--- config.mk ---
export PLATFORM = ihp-sg13g2
export DESIGN_NAME = daq_event_builder
export DESIGN_NICKNAME = d
export VERILOG_FILES = /design/src/rtl/daq_event_builder.sv
export SDC_FILE = /design/constraint.sdc
export NUM_CORES = 1
export LEC_CHECK = 0
export BUFFER_PORTS_ARGS = -buffer_cell sg13g2_buf_2
export CAP_MARGIN = 20
export CORE_MARGIN = 20
export CORE_UTILIZATION = 30
export DETAILED_ROUTE_END_ITERATION = 10
export GPL_TIMING_DRIVEN = 0
export SLEW_MARGIN = 20
export SYNTH_ARGS = -nofsm -noshare
export SYNTH_HDL_FRONTEND = slang
export SYNTH_SLANG_ARGS = --single-unit
--- constraint.sdc ---
create_clock -name clk -period 7.5 [get_ports clk]
set_input_delay 1.875 -clock clk [delete_from_list [all_inputs] [get_ports clk]]
set_output_delay 1.875 -clock clk [all_outputs]
set_load 0.005 [all_outputs]
--- src/rtl/daq_event_builder.sv ---
// daq_event_builder: packs tlast-delimited 32-bit AXI-Stream packets into 64-bit DAQ events
// framed by a header carrying the event number and a trailer carrying the event word count.
module daq_event_builder #(
  parameter logic [11:0] SOURCE_ID = 12'h000
) (
  input  logic        clk,
  input  logic        reset,
  input  logic        enable,
  input  logic [31:0] s_axis_tdata,
  input  logic        s_axis_tvalid,
  input  logic        s_axis_tlast,
  output logic        s_axis_tready,
  output logic        daq_valid,
  output logic        daq_header,
  output logic        daq_trailer,
  output logic [63:0] daq_data,
  input  logic        daq_ready,
  input  logic        daq_almost_full,
  output logic [23:0] event_count,
  output logic        busy
);
  typedef enum logic [2:0] {IDLE, HEADER, WORD0, WORD1, TRAILER} state_t;
  state_t      state_q, state_d;
  logic [31:0] hi_q, hi_d;
  logic [23:0] evn_q, evn_d, wc_q, wc_d, ecnt_q, ecnt_d, wc_inc;
  logic        valid_q, valid_d, hdr_q, hdr_d, trl_q, trl_d, acc;
  logic [63:0] data_q, data_d;
  assign s_axis_tready = (state_q == WORD0 || state_q == WORD1) && !daq_almost_full;
  assign acc           = s_axis_tvalid && s_axis_tready;
  assign wc_inc        = (&wc_q) ? wc_q : wc_q + 24'd1;
  assign busy          = state_q != IDLE;
  assign daq_valid     = valid_q;
  assign daq_header    = hdr_q;
  assign daq_trailer   = trl_q;
  assign daq_data      = data_q;
  assign event_count   = ecnt_q;
  always_comb begin
    state_d = state_q;
    hi_d    = hi_q;
    evn_d   = evn_q;
    wc_d    = wc_q;
    ecnt_d  = ecnt_q;
    valid_d = 1'b0;
    hdr_d   = 1'b0;
    trl_d   = 1'b0;
    data_d  = data_q;
    case (state_q)
      IDLE: begin
        wc_d = '0;
        if (enable && s_axis_tvalid && daq_ready && !daq_almost_full) state_d = HEADER;
      end
      HEADER: if (!daq_almost_full) begin
        valid_d = 1'b1;
        hdr_d   = 1'b1;
        data_d  = {4'h5, 4'h0, evn_q, 12'h0, SOURCE_ID, 8'h0};
        wc_d    = wc_inc;
        state_d = WORD0;
      end
      WORD0: if (acc) begin
        hi_d = s_axis_tdata;
        if (s_axis_tlast) begin
          valid_d = 1'b1;
          data_d  = {s_axis_tdata, 32'h0};
          wc_d    = wc_inc;
          state_d = TRAILER;
        end else begin
          state_d = WORD1;
        end
      end
      WORD1: if (acc) begin
        valid_d = 1'b1;
        data_d  = {hi_q, s_axis_tdata};
        wc_d    = wc_inc;
        state_d = s_axis_tlast ? TRAILER : WORD0;
      end
      TRAILER: if (!daq_almost_full) begin
        valid_d = 1'b1;
        trl_d   = 1'b1;
        data_d  = {4'hA, 4'h0, wc_inc, 32'h0};
        ecnt_d  = ecnt_q + 24'd1;
        evn_d   = (&evn_q) ? 24'd1 : evn_q + 24'd1;
        state_d = IDLE;
      end
      default: state_d = IDLE;
    endcase
  end
  always_ff @(posedge clk or posedge reset) begin
    if (reset) begin
      state_q <= IDLE;
      hi_q    <= '0;
      evn_q   <= 24'd1;
      wc_q    <= '0;
      ecnt_q  <= '0;
      valid_q <= 1'b0;
      hdr_q   <= 1'b0;
      trl_q   <= 1'b0;
      data_q  <= '0;
    end else begin
      state_q <= state_d;
      hi_q    <= hi_d;
      evn_q   <= evn_d;
      wc_q    <= wc_d;
      ecnt_q  <= ecnt_d;
      valid_q <= valid_d;
      hdr_q   <= hdr_d;
      trl_q   <= trl_d;
      data_q  <= data_d;
    end
  end
endmodule
## Word-level counts from Yosys, hierarchy flattened

Index checks and enable logic that the tools add are counted.

- Add/subtract/negate cells: 3
- Eq/ne operators: 10
- Multiplexer cells: 28
- Bitwise operators: 1
- Reductions and logical operators: 19

Operator list:

| operator | count |
|---|---|
| 64-bit two-way mux | 5 |
| 64-bit one-hot mux with 4 select lines | 1 |
| 24-bit two-way mux | 6 |
| 24-bit one-hot mux with 4 select lines | 1 |
| 24-bit by 1-bit adder with 24-bit output, second input constant | 3 |
| 24-bit AND reduction | 2 |
| 3-bit two-way mux | 7 |
| 3-bit one-hot mux with 5 select lines | 1 |
| 2-bit != test, second input constant | 6 |
| 5-bit AND reduction | 2 |
| 4-bit nonzero test | 2 |
| 3-bit by 2-bit == test with 1-bit output, second input constant | 2 |
| 1-bit two-way mux | 6 |
| 6-bit AND reduction | 1 |
| 1-bit logical AND | 5 |
| 2-bit AND reduction | 2 |
| 3-bit by 1-bit == test with 1-bit output, second input constant | 1 |
| 3-bit == test, second input constant | 1 |
| 3-bit logical NOT | 1 |
| 1-bit one-hot mux with 3 select lines | 1 |
| 3-bit nonzero test | 1 |
| 2-bit OR reduction | 1 |
| 1-bit logical NOT | 1 |
| 1-bit logical OR | 1 |
| 1-bit NOT | 1 |

- Bits in registers: 174
- Input bits: 39
- Output and inout port bits: 93
- Logic and storage cells: 70

## Logic depth before layout (Yosys ltp)

Gate-level depths: netlist (run 1).

- Depth after elaboration: 6
- Gate-level depth with buffers: 9
- Depth with buffers taken out: 6

## Least setup slack after synthesis (run 1)

Ideal clock, no wire load.

- Path kind: in2out
- Start: input port daq_almost_full
- End: output port s_axis_tready
- Arrival: 2.074 ns
- Required time: 5.625 ns
- Setup slack: 3.551 ns
- Stages on the path: 2
- Buffers on the path: 1
- Cells stage by stage: buf_1 nor2_1

- Cells in the longest elaborated chain, start to end: 2

RTL lines:

| item | line | RTL |
|---|---|---|
| from (decl) | 18 | `input logic daq_almost_full,` |
| 1-bit logical NOT | - |  |
| 1-bit logical AND | 28 | `assign s_axis_tready = (state_q == WORD0 \|\| state_q == WORD1) && !daq_almost_full;` |
| to (decl) | 12 | `output logic s_axis_tready,` |

Every way passes these cells.

## Final worst setup path (run 1)

Ends and elaborated chain as after synthesis.

==> metrics, run 1 <==
status complete, but fails checks; failing checks fanout limit; Clk Latency, worst-skew pair 370 ps; 1st-pass router iterations 5; Syn Nets 1002; first-pass GRT wire length about 60000 microns; Core Footprint approximately 54000 sq um; post-synthesis sequential area ratio between 50% and 60%; Via density 6.272; Reg2Reg Setup Slack approximately 5400 ps; initial core utilization 30.47%; P_leak 2237 nW; final hold violation count 0; Metal4 routed WL about 1100 microns; Post-DP Area ~18000 sq um; wirelength, routed 39700 microns; die area 74930 sq um; crit-path cells buf_2 > buf_1 > buf_1 > nor2_1 > buf_2; Detail Route Antenna Nets 0; post-route setup TNS 0 ps; main flop type after synthesis dfrbpq_1; Worst Max-Slew Pin Slew slightly above 600 ps; post-route design area slightly below 20000 sq um; DRC Markers 0; Metal3 WL around 18000 microns; peak supply drop between 2 and 2.5 mV; CP endpoint kind output port; fill cell count ~3400; Metal2 Routed Length roughly 20000 microns; initial antenna violation count 0; Highest Signal Layer Metal4; Die Y between 200 and 300 microns; setup bufs post-CTS 0; critical path type in -> out; area grow syn2layout 20.82%; WL/cell between 30 and 40 microns; Pins Over Slew Limit 0; CTS buffer count 49; GR Util All Layers just under 7%; CTS Buffer Depth 3; Yosys cell types 33; most frequent cells in the layout dfrbpq_1, buf_1, buf_2; 1st-iter DRT viols between 300 and 400; Period minus WS final between 4000 and 5000 ps; Post-CTS Hold Buffers 0; Die Wd 273.7 microns; CP peak stage delay 170 ps; share of layout cells above drive strength 1 ~17%; vias in the first global route around 8200; crit path DAT ~2500 ps; Ant. Diodes 0; CP Max Fanout 8; H-tree Lvls 5; Site Rows 61; remaining global-route overflow 0; GPL Wtd Cong approximately 0.53; Mean Syn Cell Area between 15 and 20 sq um; RSZ-0062 raised after global routing false; Final Util around 37%; Final setup violation count 0; Worst EP required approximately 5600 ps; cts repair resizes 0; CTS tree built; IO Port Bufs 130; Max Freq between 200 and 250 MHz; Synth Cell Area 16390 sq um; Vias roughly 7800; Worst-path clk slew 30 ps; final worst path period share about three fifths; synthesized flop and latch total approximately 170; most common cell after layout, fill and taps aside dfrbpq_1; max-fanout violation count 1; skew final about 6.7 ps; Boundary Pins between 100 and 150; Non-Filler Instances about 1200; Clock Sinks about 170; critical path's slowest cell nor2_1; max-cap violation count 0; Mapped Cells around 960; Placed Instances approximately 1200; headroom to the max-slew limit between 70% and 80%; dpl hpwl 31600 microns; Critical Path Source Type primary input; nets roughly 1300; P per Cell Area around 160 nW/um^2; HP Class reg -> reg; synth warn 1; Root Driver buf_8; largest net degree at the start of global routing 17; TAP cells 0
worst max-delay path, delay by kind of cell:
kind                   cells  cell delay, ps
buffers and inverters      4             420
and+or+nand+nor            1             170
cells in the mapped netlist (11+ instances only):
cell,n,area [sq um]
xor2_1,14,203.2
mux2_1,42,762.0
buf_2,17,154.2
nor2b_1,11,99.79
nand2b_1,50,453.6
nand4_1,21,228.6
and3_1,12,152.4
inv_1,21,114.3
nor2_1,15,108.9
xnor2_1,48,696.7
dfrbpq_1,174,8524
a21oi_1,83,753.0
o21ai_1,112,1016
nand3_1,62,562.5
a21o_1,11,139.7
nor3_1,18,163.3
and4_1,11,159.7
buf_1,65,471.7
nand2_1,120,870.9
flip-flops by register name, indices dropped and copies added, names as in the netlist:
| name | count |
|---|---|
| daq_data | 64 |
| evn_q | 24 |
| wc_q | 24 |
| daq_header | 1 |
| daq_valid | 1 |
| state_q | 3 |
| event_count | 24 |
| daq_trailer | 1 |
| hi_q | 32 |
per-layer routing:
| layer | vias up | global-route usage [%] |
|---|---|---|
| Metal1 | 4012 | - |
| Metal2 | 3640 | 16.60 |
| Metal3 | 163 | 11.43 |
| Metal4 | 0 | 0.08534 |
| Metal5 | - | 0 |
report_power, final:
| part | internal (mW) | switching (mW) | total, mW |
|---|---|---|---|
| clock | 0.638 | 0.312 | 0.953 |
| combinational | 0.285 | 0.365 | 0.650 |
| sequential | 1.54 | 0.0663 | 1.61 |
path summary, 6_finish.rpt:
path	start	end	depth (start not counted)
setup / recovery	daq_almost_full	s_axis_tready	5
hold / removal	event_count[23]	event_count[23]	1
setup reg to reg	wc_q[0]	daq_data[40]	13
hold reg to reg	event_count[23]	event_count[23]	1
max in group asynchronous	reset	daq_data[44]	6
min in group asynchronous	reset	event_count[8]	4
per-stage QoR:
step                      hold WS, ps  setup WS [ps]  total power [mW]
after detailed placement        274.6           3132             2.278
final                           276.8           3140             3.214
after global routing            295.3           3095             3.352
after global placement          270.2           1114             2.242
after CTS                       281.9           3133             3.235
after floorplan                 268.0           2460             1.988
cell families after synthesis:
| family | synth area share, % |
|---|---|
| buf+inv | 5.701 |
| compound gates | 12.69 |
| mux | 4.650 |
| simple gates | 19.46 |
| flops | 52.01 |
| xor+xnor | 5.491 |
layout make-up:
class / instances / area [sq um] / area share [%]
multi-input cells: 674 / 6931 / 35.00
repair buffers: 220 / 1833 / 9.254
flip-flops and latches: 174 / 8524 / 43.05
clock buffers: 49 / 1504 / 7.596
plain buffers: 93 / 812.9 / 4.105
inverters: 22 / 121.6 / 0.6139
clock inverters: 14 / 76.20 / 0.3848
Power figures use the tool's default switching activity.
==> run 2, diff against run 1 <==
Settings changed: ABC_AREA set to 1.
Clock period 7.5 ns to 3.9 ns, I/O delays scaled along.
==> run 2 against run 1 <==
Net effect:
- the flow still finishes with violations (fanout limit)
- clock power up 92%
- register-to-register slack got worse by 4000 ps
- sequential cell count did not move
- worst setup slack worse by 1800 ps
- via count shrank 12%
- routed wire length fell by 11%
- sequential share of layout area up 3.5 points
- die area fell by 7.1%
- combinational power grew to 3.0 times the previous value
- synthesized cell count down 9.2%
- clock skew increased by 2.0 ps
- clock-buffer cell count is the same
- critical endpoint is now daq_data[46]
==> metrics, run 2 <==
main flop type after synthesis dfrbpq_1; final worst path period share 65.12%; Post-DP Area roughly 17000 sq um; Site Rows 58; Mapped Cells 874; number of flip-flops in the largest register 64; HP Class reg -> reg; vias in the first global route a little over 7000; CTS tree built; share of layout cells above drive strength 1 a little over a fifth; fill cell count 3060; Vias a little under 7000; crit path DAT 2780 ps; top cells by area, synth dfrbpq_1, nand2_1, o21ai_1, inv_1, xnor2_1; Final setup violation count 0; most frequent cells in the layout dfrbpq_1, inv_1, buf_2; crit-path cells nand2_2 > nor3_2 > nand4_1 > nor3_2 > nand4_1 > buf_4 > nor4_2 > nand4_1 > nor2_1 > nand3_1 > buf_4 > buf_16 > buf_1 > nand2_2 > nand2_1 > a22oi_1; P per Cell Area approximately 390 nW/um^2; critical path type reg -> reg; remaining global-route overflow 0; GPL Wtd Cong ~0.5; nets 1166; status complete, but fails checks; Syn Nets 913; skew final 8.698 ps; worst path bufs/invs 4; critical path's slowest cell nand4_1; 1st-iter DRT viols between 300 and 400; largest net degree at the start of global routing 17; CP endpoint kind flop; Root Driver buf_8; DRC Markers 0; first-pass GRT wire length approximately 52000 microns; failing checks fanout limit; synthesized flop and latch total 174; Clock Sinks 174; CTS buffer count 49; Worst-path clk slew 30 ps; RSZ-0062 raised after global routing false; area grow syn2layout 21.85%; initial antenna violation count 0; Yosys top cell by area dfrbpq_1; TAP cells 0; Yosys cell types 33; Max Freq 393.8 MHz; synth warn 1; Die Wd about 260 microns; Via density 6.004; GR Util All Layers roughly 6.7%; critical path's top delay family simple AND/OR/NAND/NOR gates; CP dominant cell by count nand4_1; post-route design area 18330 sq um; commonest cells in the netlist dfrbpq_1, inv_1, nand2_1; Core Footprint slightly below 50000 sq um; headroom to the max-slew limit ~88%; max-fanout violation count 1; post-route setup TNS 0 ps; most common cell in the netlist dfrbpq_1; max-cap violation count 0; die area 69640 sq um; H-tree Lvls 5; Critical Path Source Type flop; CP Max Fanout 8; P_leak 2034 nW; WL/cell roughly 31 microns; Post-CTS Hold Buffers 0; Yosys top cell area share roughly 57%; cts repair resizes 0; Tot Pwr roughly 7 mW; Boundary Pins between 100 and 150; dpl hpwl between 20000 and 30000 microns; final hold violation count 0; post-synthesis sequential area ratio ~57%; Worst EP required 4140 ps; initial core utilization a little under a third; Pins Over Slew Limit 0; CP peak stage delay slightly below 300 ps; Detail Route Antenna Nets 0; IO Port Bufs 131; Clk Latency, worst-skew pair roughly 370 ps; CTS Buffer Depth 3; Synth Cell Area about 15000 sq um; wirelength, routed about 35000 microns; most common cell after layout, fill and taps aside dfrbpq_1; Period minus WS final between 2000 and 3000 ps; 1st-pass router iterations 4; Mean Syn Cell Area ~17 sq um; Die Y 263.9 microns; Ant. Diodes 0; peak supply drop approximately 9.7 mV; Hold WS 279.1 ps; setup bufs post-CTS 0; Worst Max-Slew Pin Slew 303.8 ps
## run 2: through the flow
| stage | worst slack (ps) | util, % | std cells |
|---|---|---|---|
| floorplan | 1213 | - | 874 |
| global placement | 420.9 | 33.10 | 1005 |
| detailed placement | 1174 | 34.15 | 1076 |
| CTS | 1348 | 37.37 | 1139 |
| global route | 1071 | 37.37 | 1139 |
| finish | 1360 | 37.37 | 1139 |
## run 2: path summary, 6_finish.rpt
check | start | endpoint | slack (ps) | depth (start not counted)
setup / recovery | wc_q[0] | daq_data[46] | 1360 | 16
max in group asynchronous | reset | hi_q[7] | 2010 | 6
hold / removal | event_count[23] | event_count[23] | 280 | 1
min in group asynchronous | reset | wc_q[16] | 1210 | 4
hold reg to reg | event_count[23] | event_count[23] | 280 | 1
setup reg to reg | wc_q[0] | daq_data[46] | 1360 | 16
## run 2: where the power goes
part | total, mW | switching, mW | internal, mW
registers | 3.37 | 0.188 | 3.18
logic | 1.94 | 1.21 | 0.736
clock network | 1.83 | 0.602 | 1.23
## run 2: layout make-up
class,count,area (sq um),area share [%]
sequential,174,8524,46.51
inverter,123,691.3,3.772
clock buffer,49,1504,8.208
timing repair buffer,202,1704,9.297
multi-input combinational,533,5400,29.47
buffer,44,426.4,2.327
clock inverter,14,76.20,0.4158
## run 2: cell families after synthesis
| family | share of synthesized area [%] |
|---|---|
| buf+inv | 7.420 |
| simple gates | 18.22 |
| flops | 56.68 |
| mux | 2.534 |
| compound gates | 10.41 |
| xor+xnor | 4.730 |
## run 2: per-layer routing
metal   global-route usage [%]  wire [microns]
Metal3                   10.72           15980
Metal5                       0               0
Metal2                   16.55           18780
Metal4                       0             609
==> run 3, diff against run 2 <==
Clock period 3.9 ns to 2.4 ns, I/O delays scaled along.
==> run 3 against run 2 <==
Net effect:
- the flow still finishes with violations (fanout limit)
- clock-buffer cell count did not move
- utilization rose by 0.36 points
- total power rose by 63%
- non-clock buffer count rose by 11
- register-to-register slack got worse by 1200 ps
- sequential cell count did not move
- via count rose by 0.80%
- clock skew barely moved
- sequential power rose by 62%
- critical endpoint is now daq_data[32]
- highest routed layer is now Metal5
==> metrics, run 3 (same netlist as run 2, synthesis figures left out) <==
status complete, but fails checks; failing checks fanout limit; min-delay src event_count[23]; CTS tree built; die area 69640 sq um; CP dominant cell by count nand4_1; share of layout cells above drive strength 1 21.91%; Die Y approximately 260 microns; Detail Route Antenna Nets 0; critical path's slowest cell dfrbpq_2; remaining global-route overflow 0; final hold violation count 0; Pins Over Slew Limit 0; WL/cell ~31 microns; Worst-path clk slew 30 ps; hold endpoint event_count[23]; first-pass GRT wire length between 50000 and 60000 microns; critical path's top delay family simple AND/OR/NAND/NOR gates; CP peak stage delay approximately 190 ps; r2r worst-path depth 17; number of flip-flops in the largest register 64; Root Driver buf_8; nets 1177; DRC Markers 0; Boundary Pins 132; IO Port Bufs ~130; vias in the first global route just over 7000; Die Wd ~260 microns; headroom to the max-slew limit between 80 and 90%; 1st-iter DRT viols about 370; post-route setup TNS 0 ps; crit-path cells nand2_2 > nor3_2 > nand4_1 > nor3_2 > nand4_1 > buf_4 > nor4_2 > nand4_1 > nor2_1 > nand3_1 > buf_4 > buf_8 > buf_16 > buf_16 > nand2_2 > nand2_1 > a22oi_1; Post-CTS Hold Buffers 0; CTS buffer count around 50; Final setup violation count 0; Period minus WS final about 2300 ps; fill cell count 3051; max-fanout violation count 1; Critical Path Source Type flop; wirelength, routed ~36000 microns; worst reg2reg path startpoint wc_q[1]; Tot Pwr roughly 12 mW; initial core utilization a little under a third; largest net degree at the start of global routing 17; TAP cells 0; H-tree Lvls 5; dpl hpwl around 28000 microns; most frequent cells in the layout dfrbpq_1, inv_1, buf_2; Vias slightly below 7000; GR Util All Layers under 10%; CP endpoint kind flop; P_leak between 2000 and 2500 nW; area grow syn2layout 23.03%; Clock Sinks ~170; HP Class reg -> reg; worst path bufs/invs 5; GPL Wtd Cong 0.5121; Via density approximately 6.0; Worst Max-Slew Pin Slew around 300 ps; most common cell after layout, fill and taps aside dfrbpq_1; reg-to-reg endpoint daq_data[32]; initial antenna violation count 0; Max Freq approximately 440 MHz; max-cap violation count 0; P per Cell Area between 600 and 700 nW/um^2; Core Footprint about 49000 sq um; final worst path period share between 90% and 100%; skew final around 9.2 ps; CP Max Fanout 8; Hold Path Cell Cnt 1; peak supply drop around 16 mV; crit path DAT between 2000 and 3000 ps; Worst EP required roughly 2600 ps; 1st-pass router iterations 4; Hold WS around 280 ps; RSZ-0062 raised after global routing true; Clk Latency, worst-skew pair 370 ps; Reg2Reg Setup Slack approximately 140 ps; CTS Buffer Depth 3; critical path type reg -> reg; Site Rows 58; Ant. Diodes 0
[run 3: changes by cell type in the layout (fill, tap and decap cells not counted), moves of 2 or more]
cell,previous run,this run
nand2_2,36,42
dfrbpq_2,0,2
buf_1,108,115
nand2_1,106,100
buf_8,33,35
dfrbpq_1,174,172
[run 3: final cells by class]
cell class | count | area (sq um) | area share, %
buffer | 43 | 381.0 | 2.059
clock buffer | 49 | 1504 | 8.129
clock inverter | 14 | 76.20 | 0.4118
inverter | 123 | 691.3 | 3.736
multi-input combinational | 533 | 5421 | 29.30
sequential | 174 | 8528 | 46.09
timing repair buffer | 214 | 1901 | 10.28
[run 3: stage by stage]
stage | instances | setup slack [ps] | utilization [%] | cell area, sq um
floorplan | 874 | 87.63 | - | 15040
global placement | 1005 | -704.1 | 33.10 | 16230
detailed placement | 1076 | -104.4 | 34.15 | 16750
CTS | 1140 | 24.72 | 37.39 | 18330
global route | 1150 | -71.15 | 37.73 | 18500
finish | 1150 | 142.6 | 37.73 | 18500
[run 3: worst max-delay path by stage]
stage | start | to | cells after the start
6_report | wc_q[1] | daq_data[32] | 17
2_1_floorplan | reset | daq_data[0] | 1
5_1_grt | wc_q[1] | daq_data[37] | 17
4_1_cts | wc_q[0] | wc_q[7] | 16
3_5_place_dp | wc_q[0] | daq_data[47] | 16
3_3_place_gp | reset | wc_q[13] | 2
[run 3: worst reg2reg max path: stages (launching register included)]
cell	delay, ps
dfrbpq_2	190
nand2_2	60
nor3_2	180
nand4_1	180
nor3_2	180
nand4_1	150
buf_4	110
nor4_2	190
nand4_1	190
nor2_1	110
nand3_1	90
buf_4	110
buf_8	80
buf_16	70
buf_16	70
nand2_2	30
nand2_1	50
a22oi_1	80
[run 3: power breakdown]
group	total, mW	switching, mW	internal (mW)
Clock	2.97	0.976	2.00
Sequential	5.47	0.303	5.17
Combinational	3.19	1.99	1.21
[run 3: timing repair]
item                                    CTS  global route
pin swaps                                 1             9
gates resized for setup                   1            18
endpoints found under the setup margin   32            40
hold endpoints to repair                  0             0
setup buffers                             1            11
[run 3: per-layer routing]
| layer | global-route usage [%] | wire (microns) | vias to the layer above |
|---|---|---|---|
| Metal4 | 0 | 667 | 2 |
| Metal3 | 10.72 | 16040 | 121 |
| Metal1 | - | - | 3549 |
| Metal5 | 0 | 5 | - |
| Metal2 | 16.59 | 19030 | 3222 |
